$ cat src/rtl/uart_pkg.sv
// Shared UART definitions: transmit state encoding, line levels and,
// when UART_TX_PARITY_EN is defined, the even-parity helper.
package uart_pkg;

  // Transmit FSM states. PARITY exists only when the parity bit is built in.
  typedef enum logic [2:0] {
    IDLE  = 3'd0,
    START = 3'd1,
    DATA  = 3'd2,
    STOP  = 3'd3
`ifdef UART_TX_PARITY_EN
    ,
    PARITY = 3'd4
`endif
  } tx_state_e;

  // Level of an idle line and of the start bit.
  localparam logic LINE_IDLE = 1'b1;
  localparam logic START_BIT = 1'b0;

`ifdef UART_TX_PARITY_EN
  // Even parity over a zero-extended data word (extra zeros do not change it).
  function automatic logic even_parity(input logic [7:0] data);
    return ^data;
  endfunction
`endif

endpackage

$ cat src/rtl/uart_tx_shreg.sv
// Data shift register and bit counter for the UART transmitter.
// The register holds the bits not yet driven onto the line: data_r[0] is
// the next data bit to launch. The counter is the index of the data bit
// currently on the line, and last flags the final data bit.
module uart_tx_shreg
  import uart_pkg::*;
#(
  parameter int DATA_BITS = 8
) (
  input  logic                 clk,
  input  logic                 rst_n,
  input  logic                 load,
  input  logic [DATA_BITS-1:0] din,
  input  logic                 shift,
  input  logic                 count,
  output logic                 bit_out,
  output logic                 last
);

  localparam int CW = $clog2(DATA_BITS);
  localparam logic [CW-1:0] LAST_IDX = CW'(DATA_BITS - 1);

  logic [DATA_BITS-1:0] data_r;
  logic [CW-1:0]        cnt_r;

  // Load on acceptance, shift right as each data bit is launched, count bits on the line
  always_ff @(posedge clk) begin
    if (!rst_n) begin
      data_r <= '0;
      cnt_r  <= '0;
    end else if (load) begin
      data_r <= din;
      cnt_r  <= '0;
    end else begin
      if (shift) begin
        data_r <= {LINE_IDLE, data_r[DATA_BITS-1:1]};
      end
      if (count) begin
        cnt_r <= cnt_r + CW'(1);
      end
    end
  end

  assign bit_out = data_r[0];
  assign last    = (cnt_r == LAST_IDX);

endmodule

$ cat src/rtl/uart_tx_ctrl.sv
// UART transmit controller: accepts a word through a valid/ready handshake,
// enables an external baud tick generator and shifts out
// start, data (LSB first), optional parity and stop bits on the tick.
// Define UART_TX_PARITY_EN to add an even parity bit after the data bits.
module uart_tx_ctrl
  import uart_pkg::*;
#(
  parameter int DATA_BITS = 8,
  parameter int STOP_BITS = 1
) (
  input  logic                 clk,
  input  logic                 rst_n,
  input  logic                 tx_valid,
  input  logic [DATA_BITS-1:0] tx_data,
  output logic                 tx_ready,
  output logic                 bps_en,
  input  logic                 bps_clk,
  output logic                 tx,
  output logic                 tx_busy
);

  localparam logic STOP_LAST = 1'(STOP_BITS - 1);

  tx_state_e state_r;
  tx_state_e state_s;
  logic      tx_r;
  logic      tx_s;
  logic      ready_r;
  logic      busy_r;
  logic      bps_en_r;
  logic      stop_cnt_r;
  logic      accept_s;
  logic      shift_s;
  logic      count_s;
  logic      bit_s;
  logic      last_s;

  // A request is taken only in IDLE; ready is a registered copy of "in IDLE".
  assign accept_s = (state_r == IDLE) && tx_valid;
  // Launching a data bit happens on the START tick and on every DATA tick.
  assign shift_s  = bps_clk && ((state_r == START) || (state_r == DATA));
  assign count_s  = bps_clk && (state_r == DATA) && !last_s;

  uart_tx_shreg #(
    .DATA_BITS(DATA_BITS)
  ) u_shreg (
    .clk    (clk),
    .rst_n  (rst_n),
    .load   (accept_s),
    .din    (tx_data),
    .shift  (shift_s),
    .count  (count_s),
    .bit_out(bit_s),
    .last   (last_s)
  );

`ifdef UART_TX_PARITY_EN
  logic parity_r;

  // Capture the even parity of the word at acceptance
  always_ff @(posedge clk) begin
    if (!rst_n) begin
      parity_r <= 1'b0;
    end else if (accept_s) begin
      parity_r <= even_parity(8'(tx_data));
    end
  end
`endif

  // Next state and next line level; the line level is registered below
  always_comb begin
    state_s = state_r;
    tx_s    = tx_r;
    case (state_r)
      IDLE: begin
        if (tx_valid) begin
          state_s = START;
          tx_s    = START_BIT;
        end else begin
          state_s = IDLE;
          tx_s    = LINE_IDLE;
        end
      end
      START: begin
        if (bps_clk) begin
          state_s = DATA;
          tx_s    = bit_s;
        end else begin
          state_s = START;
        end
      end
      DATA: begin
        if (bps_clk) begin
          if (last_s) begin
`ifdef UART_TX_PARITY_EN
            state_s = PARITY;
            tx_s    = parity_r;
`else
            state_s = STOP;
            tx_s    = LINE_IDLE;
`endif
          end else begin
            state_s = DATA;
            tx_s    = bit_s;
          end
        end else begin
          state_s = DATA;
        end
      end
`ifdef UART_TX_PARITY_EN
      PARITY: begin
        if (bps_clk) begin
          state_s = STOP;
          tx_s    = LINE_IDLE;
        end else begin
          state_s = PARITY;
        end
      end
`endif
      STOP: begin
        if (bps_clk && (stop_cnt_r == STOP_LAST)) begin
          state_s = IDLE;
          tx_s    = LINE_IDLE;
        end else begin
          state_s = STOP;
          tx_s    = LINE_IDLE;
        end
      end
      default: begin
        state_s = IDLE;
        tx_s    = LINE_IDLE;
      end
    endcase
  end

  // State, line and handshake registers; reset aborts any frame in flight
  always_ff @(posedge clk) begin
    if (!rst_n) begin
      state_r  <= IDLE;
      tx_r     <= LINE_IDLE;
      ready_r  <= 1'b1;
      busy_r   <= 1'b0;
      bps_en_r <= 1'b0;
    end else begin
      state_r  <= state_s;
      tx_r     <= tx_s;
      ready_r  <= (state_s == IDLE);
      busy_r   <= (state_s != IDLE);
      bps_en_r <= (state_s != IDLE);
    end
  end

  // Count stop-bit ticks; cleared whenever the frame is outside STOP
  always_ff @(posedge clk) begin
    if (!rst_n) begin
      stop_cnt_r <= 1'b0;
    end else if (state_r != STOP) begin
      stop_cnt_r <= 1'b0;
    end else if (bps_clk) begin
      stop_cnt_r <= stop_cnt_r + 1'b1;
    end
  end

  assign tx       = tx_r;
  assign tx_ready = ready_r;
  assign tx_busy  = busy_r;
  assign bps_en   = bps_en_r;

endmodule

$ cat config.mk
export PLATFORM = ihp-sg13g2
export DESIGN_NAME = uart_tx_ctrl
export DESIGN_NICKNAME = d
export VERILOG_FILES = /design/src/rtl/uart_pkg.sv /design/src/rtl/uart_tx_shreg.sv /design/src/rtl/uart_tx_ctrl.sv
export SDC_FILE = /design/constraint.sdc
export NUM_CORES = 1
export LEC_CHECK = 0
export ABC_AREA = 1
export BUFFER_PORTS_ARGS = -buffer_cell sg13g2_buf_1
export CORE_AREA = 20 20 83 86
export DETAILED_ROUTE_END_ITERATION = 8
export DIE_AREA = 0 0 103 106
export HOLD_SLACK_MARGIN = 0.15
export PLACE_DENSITY_LB_ADDON = 0.25
export SLEW_MARGIN = 10
export SYNTH_ARGS = -nofsm -noshare
export SYNTH_HDL_FRONTEND = slang
export SYNTH_HIERARCHICAL = 1
export SYNTH_SLANG_ARGS = --single-unit
export TNS_END_PERCENT = 10
$ cat constraint.sdc
create_clock -name clk -period 1.45 [get_ports clk]
set_clock_uncertainty 0.05 [all_clocks]
set_input_delay 0.0725 -clock clk [delete_from_list [all_inputs] [get_ports clk]]
set_output_delay 0.0725 -clock clk [all_outputs]
set_load 0.01 [all_outputs]
Word level (Yosys, flattened, before mapping)
Cells that the tools add are included.
{"block": "totals", "register_bits": 18, "output_inout_bits": 4}
{"block": "classes", "bitwise": 2, "n_reduce_logical": 14, "n_eq_ne": 7, "addsub": 2, "mux": 13}
{"op": "$mux W8", "count": 2}
{"op": "$pmux W3 S4", "count": 1}
{"op": "$eq A3 B2 Y1 const B", "count": 2}
{"op": "$logic_not A3 Y1", "count": 2}
{"op": "$mux W1", "count": 6}
{"op": "$logic_and A1 B1 Y1", "count": 5}
{"op": "$mux W2", "count": 2}
{"op": "$ne A2 B2 Y1 const B", "count": 2}
{"op": "$reduce_or A2 Y1", "count": 2}
{"op": "$add A3 B1 Y3 const B", "count": 1}
{"op": "$eq A3 B1 Y1 const B", "count": 1}
{"op": "$eq A3 B3 Y1 const B", "count": 1}
{"op": "$mux W3", "count": 1}
{"op": "$ne A3 B2 Y1 const B", "count": 1}
{"op": "$pmux W1 S3", "count": 1}
{"op": "$reduce_bool A3 Y1", "count": 1}
{"op": "$not A1 Y1", "count": 2}
{"op": "$reduce_and A2 Y1", "count": 1}
{"op": "$reduce_bool A2 Y1", "count": 1}
{"op": "$add A1 B1 Y1 const B", "count": 1}
{"op": "$logic_not A1 Y1", "count": 1}
{"op": "$logic_or A1 B1 Y1", "count": 1}

Depth between registers and ports, before layout
Gate-level depths: netlist of the first run.
{"block": "logic_depth", "ltp_word": 5, "depth_mapped": 9, "depth_no_buf": 8}

Hierarchy
The synthesis of the first run kept the hierarchy.
{"mod": "uart_tx_shreg", "instances": 1, "cells_per_inst": 77, "area_per_inst_um2": 1094.1}
{"mod": "uart_tx_ctrl", "instances": 1, "cells_per_inst": 49, "area_per_inst_um2": 636.9}

Worst setup path after synthesis of the first run
OpenSTA, ideal clock, no wires.
{"block": "synth_timing", "kind": "flip-flop to flip-flop", "startpoint": "reg state_r[0]", "endpoint": "reg u_shreg.data_r[0]", "n_path_buf": 0, "path_stages_with_launch": 7, "arrival_time_ps": 844, "slack_ps": 439, "required_time_ps": 1283, "path_cell_list": "dfrbpq_1 -> xnor2_1 -> nor2_1 -> nor2_2 -> nand2_1 -> nor2b_1 -> nor2b_1"}
{"block": "synth_between", "elab_chain_len": 4, "word_cells_on_any_way": 8, "cone_classes": "eq/ne: 2; mux: 1; reduce/logical: 5"}
{"item": "start, declared", "line_no": "uart_tx_ctrl.sv:24", "rtl": "tx_state_e state_r;"}
{"item": "start signal, assigned", "line_no": "uart_tx_ctrl.sv:145", "rtl": "state_r <= state_s;"}
{"item": "$eq A3 B1 Y1 or $eq A3 B2 Y1 (tied branches)", "line_no": "uart_tx_ctrl.sv:41", "rtl": "assign shift_s = bps_clk && ((state_r == START) || (state_r == DATA));"}
{"item": "$logic_or A1 B1 Y1 (*)", "line_no": "uart_tx_ctrl.sv:41"}
{"item": "$logic_and A1 B1 Y1 (*)", "line_no": "uart_tx_ctrl.sv:41"}
{"item": "via shift_s", "line_no": "uart_tx_ctrl.sv:33", "rtl": "logic shift_s;"}
{"item": "$reduce_bool A2 Y1 (no line) (*)"}
{"item": "end signal, assigned", "line_no": "uart_tx_shreg.sv:32", "rtl": "data_r <= din;"}
{"item": "end signal, assigned", "line_no": "uart_tx_shreg.sv:36", "rtl": "data_r <= {LINE_IDLE, data_r[DATA_BITS-1:1]};"}
{"item": "end, declared", "line_no": "uart_tx_shreg.sv:23", "rtl": "logic [DATA_BITS-1:0] data_r;"}
Mark *: on every way through the listed nets, which the timed path passes. The rest lies on a longest branch.
A chain may end at the register's enable or synchronous reset.

Final worst setup path of the first run
{"block": "layout_timing", "startpoint": "reg state_r[0]", "endpoint": "reg u_shreg.data_r[7]"}
{"block": "layout_between", "word_cells_on_any_way": 8, "cone_classes": "eq/ne: 2; mux: 1; reduce/logical: 5"}
{"item": "$logic_not A3 Y1 (*)", "line_no": "uart_tx_ctrl.sv:39", "rtl": "assign accept_s = (state_r == IDLE) && tx_valid;"}
{"item": "$logic_and A1 B1 Y1 (*)", "line_no": "uart_tx_ctrl.sv:39"}
{"item": "via accept_s", "line_no": "uart_tx_ctrl.sv:32", "rtl": "logic accept_s;"}
{"item": "$mux W8 or $reduce_bool A2 Y1 (tied branches)"}
Marks and branches as above.

==> results.cfg, run 1 <==
[routing]
detail-route-antenna-nets = 0
drtPass1Iterations = 4
via_per_inst = 4.71
via_count = 839
drtIter0Drc = 44
wl_um = 2760
wire_per_inst_um = 15.5
drc = 0

[cells_and_area]
post-route-util_pct = 58.2
final_cell_mix = 41 x nand2_1, 17 x tiehi, 17 x buf_1
insertedDiodeCount = 0
layout_commonest_cell = nand2_1
final_area_um2 = 2200
fin_nets = 189
syn_to_final_growth_pct = 26.8
drive_gt1_share_pct = 7.87

[floorplanning]
die_h_um = 106
boundaryPins = 16
start_util_pct = 45.9
core_area_um2 = 3770
rows = 16
tap_cells = 0
die_x_um = 103
dieArea_um2 = 10900

[synth]
synthCells = 126
ys.warnings.count = 4
ys_seq_area_share_pct = 48.1
syn_avg_cell_area_um2 = 13.7
synth_cell_type_count = 18
synth-seq-cells = 17
yosys_most_used_dff = dfrbpq_1
netlist_area_um2 = 1730

[setup_path]
slowest_delay_ps = 380
cp-end-kind = flop
reg2reg_depth = 8
required_ps = 1470
crit_start = state_r[0]
cp-start-kind = flop
cp.arrival_ps = 1330
path_cells = nor2_2 -> nand2_2 -> inv_1 -> inv_2 -> buf_2 -> o21ai_1 -> dlygate4sd3_1 -> a21oi_1
crit_slowest_cell = dlygate4sd3_1
path_class = reg -> reg
crit_fanout = 7
r2r-start = state_r[0]

[pwr]
clkPwrFrac_pct = 18.1
seq_power_share_pct = 68.5
p_per_area_nw_per_um2 = 457
p_leak_nw = 107
p_sw_share_pct = 19.0
max-vdd-ir-drop_mv = 3.74
p_total_mw = 1.00
combPwrFrac_pct = 13.4
p_int_mw = 0.812
p_sw_mw = 0.190

[clocking]
cts_buffers = 5
clk_latency_ps = 190
cts_max_level = 2
path_clk_slew_ps = 60
cts_sinks = 17
cts-root-buf = buf_2
clock_path_buffers = 2
cts_tree = built

[global_route]
antenna_found_initial = 0
grt_max_degree = 9
grt_pass1_vias = 840
gr-total-overflow = 0
grtUsageTotal_pct = 4.07
grt_pass1_wl_um = 4820

[timing]
final_hold_viol_count = 0
report.final.slew_viol_count = 0
fin_tns_setup_ps = 0
clock.fmax_mhz = 764
period_share_pct = 90.3
fin_crit_ps = 1310
slew_headroom_pct = 87.1
rsz0062_at_grt = no
worstMarginPinSlew_ps = 323
holdWs_ps = 253
drv_fanout = 0
setup_viol = 0

[place]
port_buffers = 15
gp_congestion = 0.494
hpwlAfterDp_um = 2100
placed_area_um2 = 1920

[outcome]
outcome = finished, final reports clean

[min_path]
min_path_type = reg -> reg
worstHoldPathCells = 2
holdCritStartpoint = stop_cnt_r

[run]
drv_cap = 0
area by class of cell:
cell class / instances / area (um^2)
clock inverters: 3 / 16.3
flip-flops and latches: 17 / 835
repair buffers: 31 / 345
tie cells: 17 / 123
inverters: 15 / 85.3
multi-input cells: 90 / 746
clock buffers: 5 / 45.4
fillers: 214 / 1580
worst max-delay path, delay by kind of cell (launching register included):
kind            cells  cell delay (ps)
buf+inv             4              620
flops               1              230
simple gates        2              170
compound gates      2              110
per-layer routing:
layer | routed length (um) | vias up | share of wire [%] | GRT usage, %
Metal4 | 61 | 0 | 2.2 | 0
Metal3 | 1210 | 13 | 44 | 6.12
Metal1 | - | 485 | - | -
Metal2 | 1490 | 341 | 54 | 10.9
Metal5 | 0 | - | 0 | 0
state kept, by name, indices dropped and copies added (netlist names):
| signal | count |
|---|---|
| u_shreg/cnt_r | 3 |
| bps_en | 1 |
| stop_cnt_r | 1 |
| tx_ready | 1 |
| tx | 1 |
| state_r | 2 |
| u_shreg/data_r | 8 |
repair_timing:
action / in CTS / in global routing
hold endpoints to repair: 13 / 0
hold buffers: 13 / 0
setup endpoints to repair: 0 / 1
gates resized for setup: 0 / 2
setup buffers: 0 / 0
power groups by stage:
stage	sequential [mW]	clock, mW	combinational, mW
after global placement	0.695	0	0.108
final	0.686	0.182	0.134
after CTS	0.685	0.194	0.135
after detailed placement	0.696	0	0.110
after floorplan	0.694	0	0.0860
after global routing	0.687	0.213	0.152
cell usage after synthesis, types with 2 or more instances:
master	instances	area [um^2]
nor2b_1	8	72.6
inv_1	13	70.8
nor3_1	3	27.2
nand2_2	3	32.7
tiehi	2	14.5
inv_2	2	14.5
nor2_1	7	50.8
a21oi_1	9	81.6
nor2_2	2	21.8
nand2_1	41	298
nand2b_1	7	63.5
nand3_1	6	54.4
o21ai_1	2	18.1
dfrbpq_1	17	833
metrics by stage:
step / std cells / worst slack, ps
floorplan: 141 / 439
global route: 178 / 37.6
CTS: 178 / 78.0
global placement: 157 / 346
detailed placement: 157 / 278
finish: 178 / 141
final timing paths:
check | to | slack (ps)
worst max-delay path | u_shreg/data_r[7] | 140
worst min-delay path | stop_cnt_r | 250
worst max register to register | u_shreg/data_r[7] | 140
worst min register to register | stop_cnt_r | 250
kinds of logic (layout without fill, tap and decap cells):
logic type,count (synthesis),after routing,share of synthesized area (%)
AOI/OAI and AO/OA,11,11,5.77
xor gates and xnor gates,1,1,0.839
buffers and inverters,17,54,7.97
DFF,17,17,48.1
other,2,17,0.839
and+or+nand+nor,78,78,36.5
No activity file was read; power rests on OpenSTA's default activity.
==> run 2, diff against run 1 <==
- ABC_AREA: 1 -> unset
- MAX_ROUTING_LAYER: unset -> Metal4
==> run 2 against run 1 <==
Clock power shrank 2%. Critical path type is now in -> reg. Area after synthesis shrank 5.7%. Sequential share of layout area grew 2.5 points. Synthesized cell count shrank 25%. Routed wire length shrank 3.7%. Clock-buffer cell count is the same. Final cell count shrank 20%. Design area shrank 6.4%. Die area is the same.
==> results.cfg, run 2 <==
[timing]
holdWs_ps = 292
fin_crit_ps = 1310
fin_tns_setup_ps = 0
worstMarginPinSlew_ps = 333
setup_viol = 0
final_hold_viol_count = 0
rsz0062_at_grt = no
slew_headroom_pct = 86.7
clock.fmax_mhz = 765
report.final.slew_viol_count = 0
period_share_pct = 90.2
worst_slack_ps = 142
drv_fanout = 0

[floorplanning]
core_area_um2 = 3770
start_util_pct = 43.3
rows = 16
boundaryPins = 16
dieArea_um2 = 10900
die_h_um = 106
die_x_um = 103
tap_cells = 0

[cells_and_area]
top_regs = u_shreg/data_r (8), u_shreg/cnt_r (3), state_r (2)
final_cell_mix = 18 x buf_1, 17 x dfrbpq_1, 17 x tiehi
layout_commonest_cell = buf_1
drive_gt1_share_pct = 9.09
post-route-util_pct = 54.4
layout.cells.non_filler = 143
fin_nets = 154
final_area_um2 = 2050
n_fill_cell = 229
regMostFlops = u_shreg/data_r
insertedDiodeCount = 0
largest_register_ffs = 8
syn_to_final_growth_pct = 25.8

[setup_path]
cp-start-kind = primary input
path_class = in -> reg
required_ps = 1470
r2r-end = u_shreg/cnt_r[2]
cp-end-kind = flop
r2r-start = state_r[1]
crit_fanout = 7
cp.arrival_ps = 1330
reg2reg_depth = 5
ff2ff_setup_slack_ps = 250

[synth]
synthCells = 94
yosys_most_used_dff = dfrbpq_1
ys_top_cells_by_area = dfrbpq_1 51%, o21ai_1 8.9%, a21oi_1 4.4%, nor4_1 3.3%, buf_8 2.9%
syn_avg_cell_area_um2 = 17.4
ys_top_cells_by_count = 17 x dfrbpq_1, 16 x o21ai_1, 8 x a21oi_1
synth.top_cell.area_share_pct = 51.0
ys_seq_area_share_pct = 51.0
netlist_area_um2 = 1630
synth_area_leader_cell = dfrbpq_1
synth_cell_type_count = 29
synth-seq-cells = 17
ys.warnings.count = 4
synth.most_common_cell = dfrbpq_1

[clocking]
clk_latency_ps = 190
clock_path_buffers = 2
post-cts-setup-buffers = 0
cts_max_level = 2
cts_tree = built
cts_buffers = 5
cts_sinks = 17
cts-root-buf = buf_2
path_clk_slew_ps = 50

[run]
drv_cap = 0

[place]
hpwlAfterDp_um = 2050
dp_slack_ps = 280
gp_congestion = 0.578
placed_area_um2 = 1810
placed_cells = 124
port_buffers = 15

[pwr]
max-vdd-ir-drop_mv = 3.56
p_total_mw = 1.02
p_per_area_nw_per_um2 = 498
p_leak_nw = 114

[min_path]
min_to = u_shreg/data_r[7]
worstHoldPathCells = 2
holdCritStartpoint = u_shreg/data_r[7]
min_path_type = reg -> reg

[routing]
wl_um = 2660
via_per_inst = 5.30
drtPass1Iterations = 4
via_count = 758
detail-route-antenna-nets = 0
drtIter0Drc = 45
wire_per_inst_um = 18.6
drc = 0

[global_route]
grt_max_degree = 9
antenna_found_initial = 0
grt_pass1_wl_um = 4450
grt_pass1_vias = 763
gr-total-overflow = 0
grtUsageTotal_pct = 5.33

[outcome]
outcome = finished, final reports clean
[run 2: worst max-delay path by stage]
stage,slack [ps],endpoint,start
2_1_floorplan,450,u_shreg/cnt_r[2],state_r[1]
3_3_place_gp,320,u_shreg/cnt_r[2],state_r[1]
3_5_place_dp,280,u_shreg/cnt_r[2],state_r[1]
4_1_cts,160,u_shreg/cnt_r[2],bps_clk
5_1_grt,60,u_shreg/cnt_r[2],bps_clk
6_report,140,u_shreg/cnt_r[2],bps_clk
[run 2: timing repair]
item	CTS	global route
hold buffers	11	0
resized for setup	0	0
setup endpoints to repair	0	0
hold endpoints to repair	14	0
[run 2: final cells by class]
class                   instances  area, um^2  share of cell area, %
clock buffers                   5        45.4                   2.21
clock inverters                 3        16.3                  0.795
inverters                       5        41.7                   2.03
multi-input cells              66         675                   32.9
flip-flops and latches         17         833                   40.5
tie cells                      17         123                   6.01
repair buffers                 30         319                   15.5
[run 2: metal layers]
metal / wire, um / global-route usage (%) / vias up / share of wire, %
Metal5: 0 / - / - / 0
Metal4: 10 / 0 / 0 / 0.38
Metal3: 1080 / 5.33 / 4 / 41
Metal2: 1570 / 10.7 / 336 / 59
Metal1: - / - / 418 / -
[run 2: logic make-up (layout without fill, tap and decap cells)]
family | Yosys count | after routing | synth area share, %
flip-flops | 17 | 17 | 51.0
AND/OR/NAND/NOR | 34 | 34 | 21.0
AO/OA/AOI/OAI | 27 | 27 | 15.9
other | 2 | 17 | 0.889
XOR/XNOR | 5 | 5 | 4.44
buffers and inverters | 9 | 43 | 6.78
[run 2: worst max-delay path, stage by stage]
cell and delay (ps):
dlygate4sd3_1 340, buf_1 140, inv_1 90, nor4_1 320, nand3_1 170, xor2_1 130, nor2_2 50
[run 2: where the power goes]
part	total (mW)	internal (mW)	switching, mW
combinational	0.145	0.0733	0.0715
clock	0.178	0.0745	0.103
sequential	0.700	0.683	0.0177
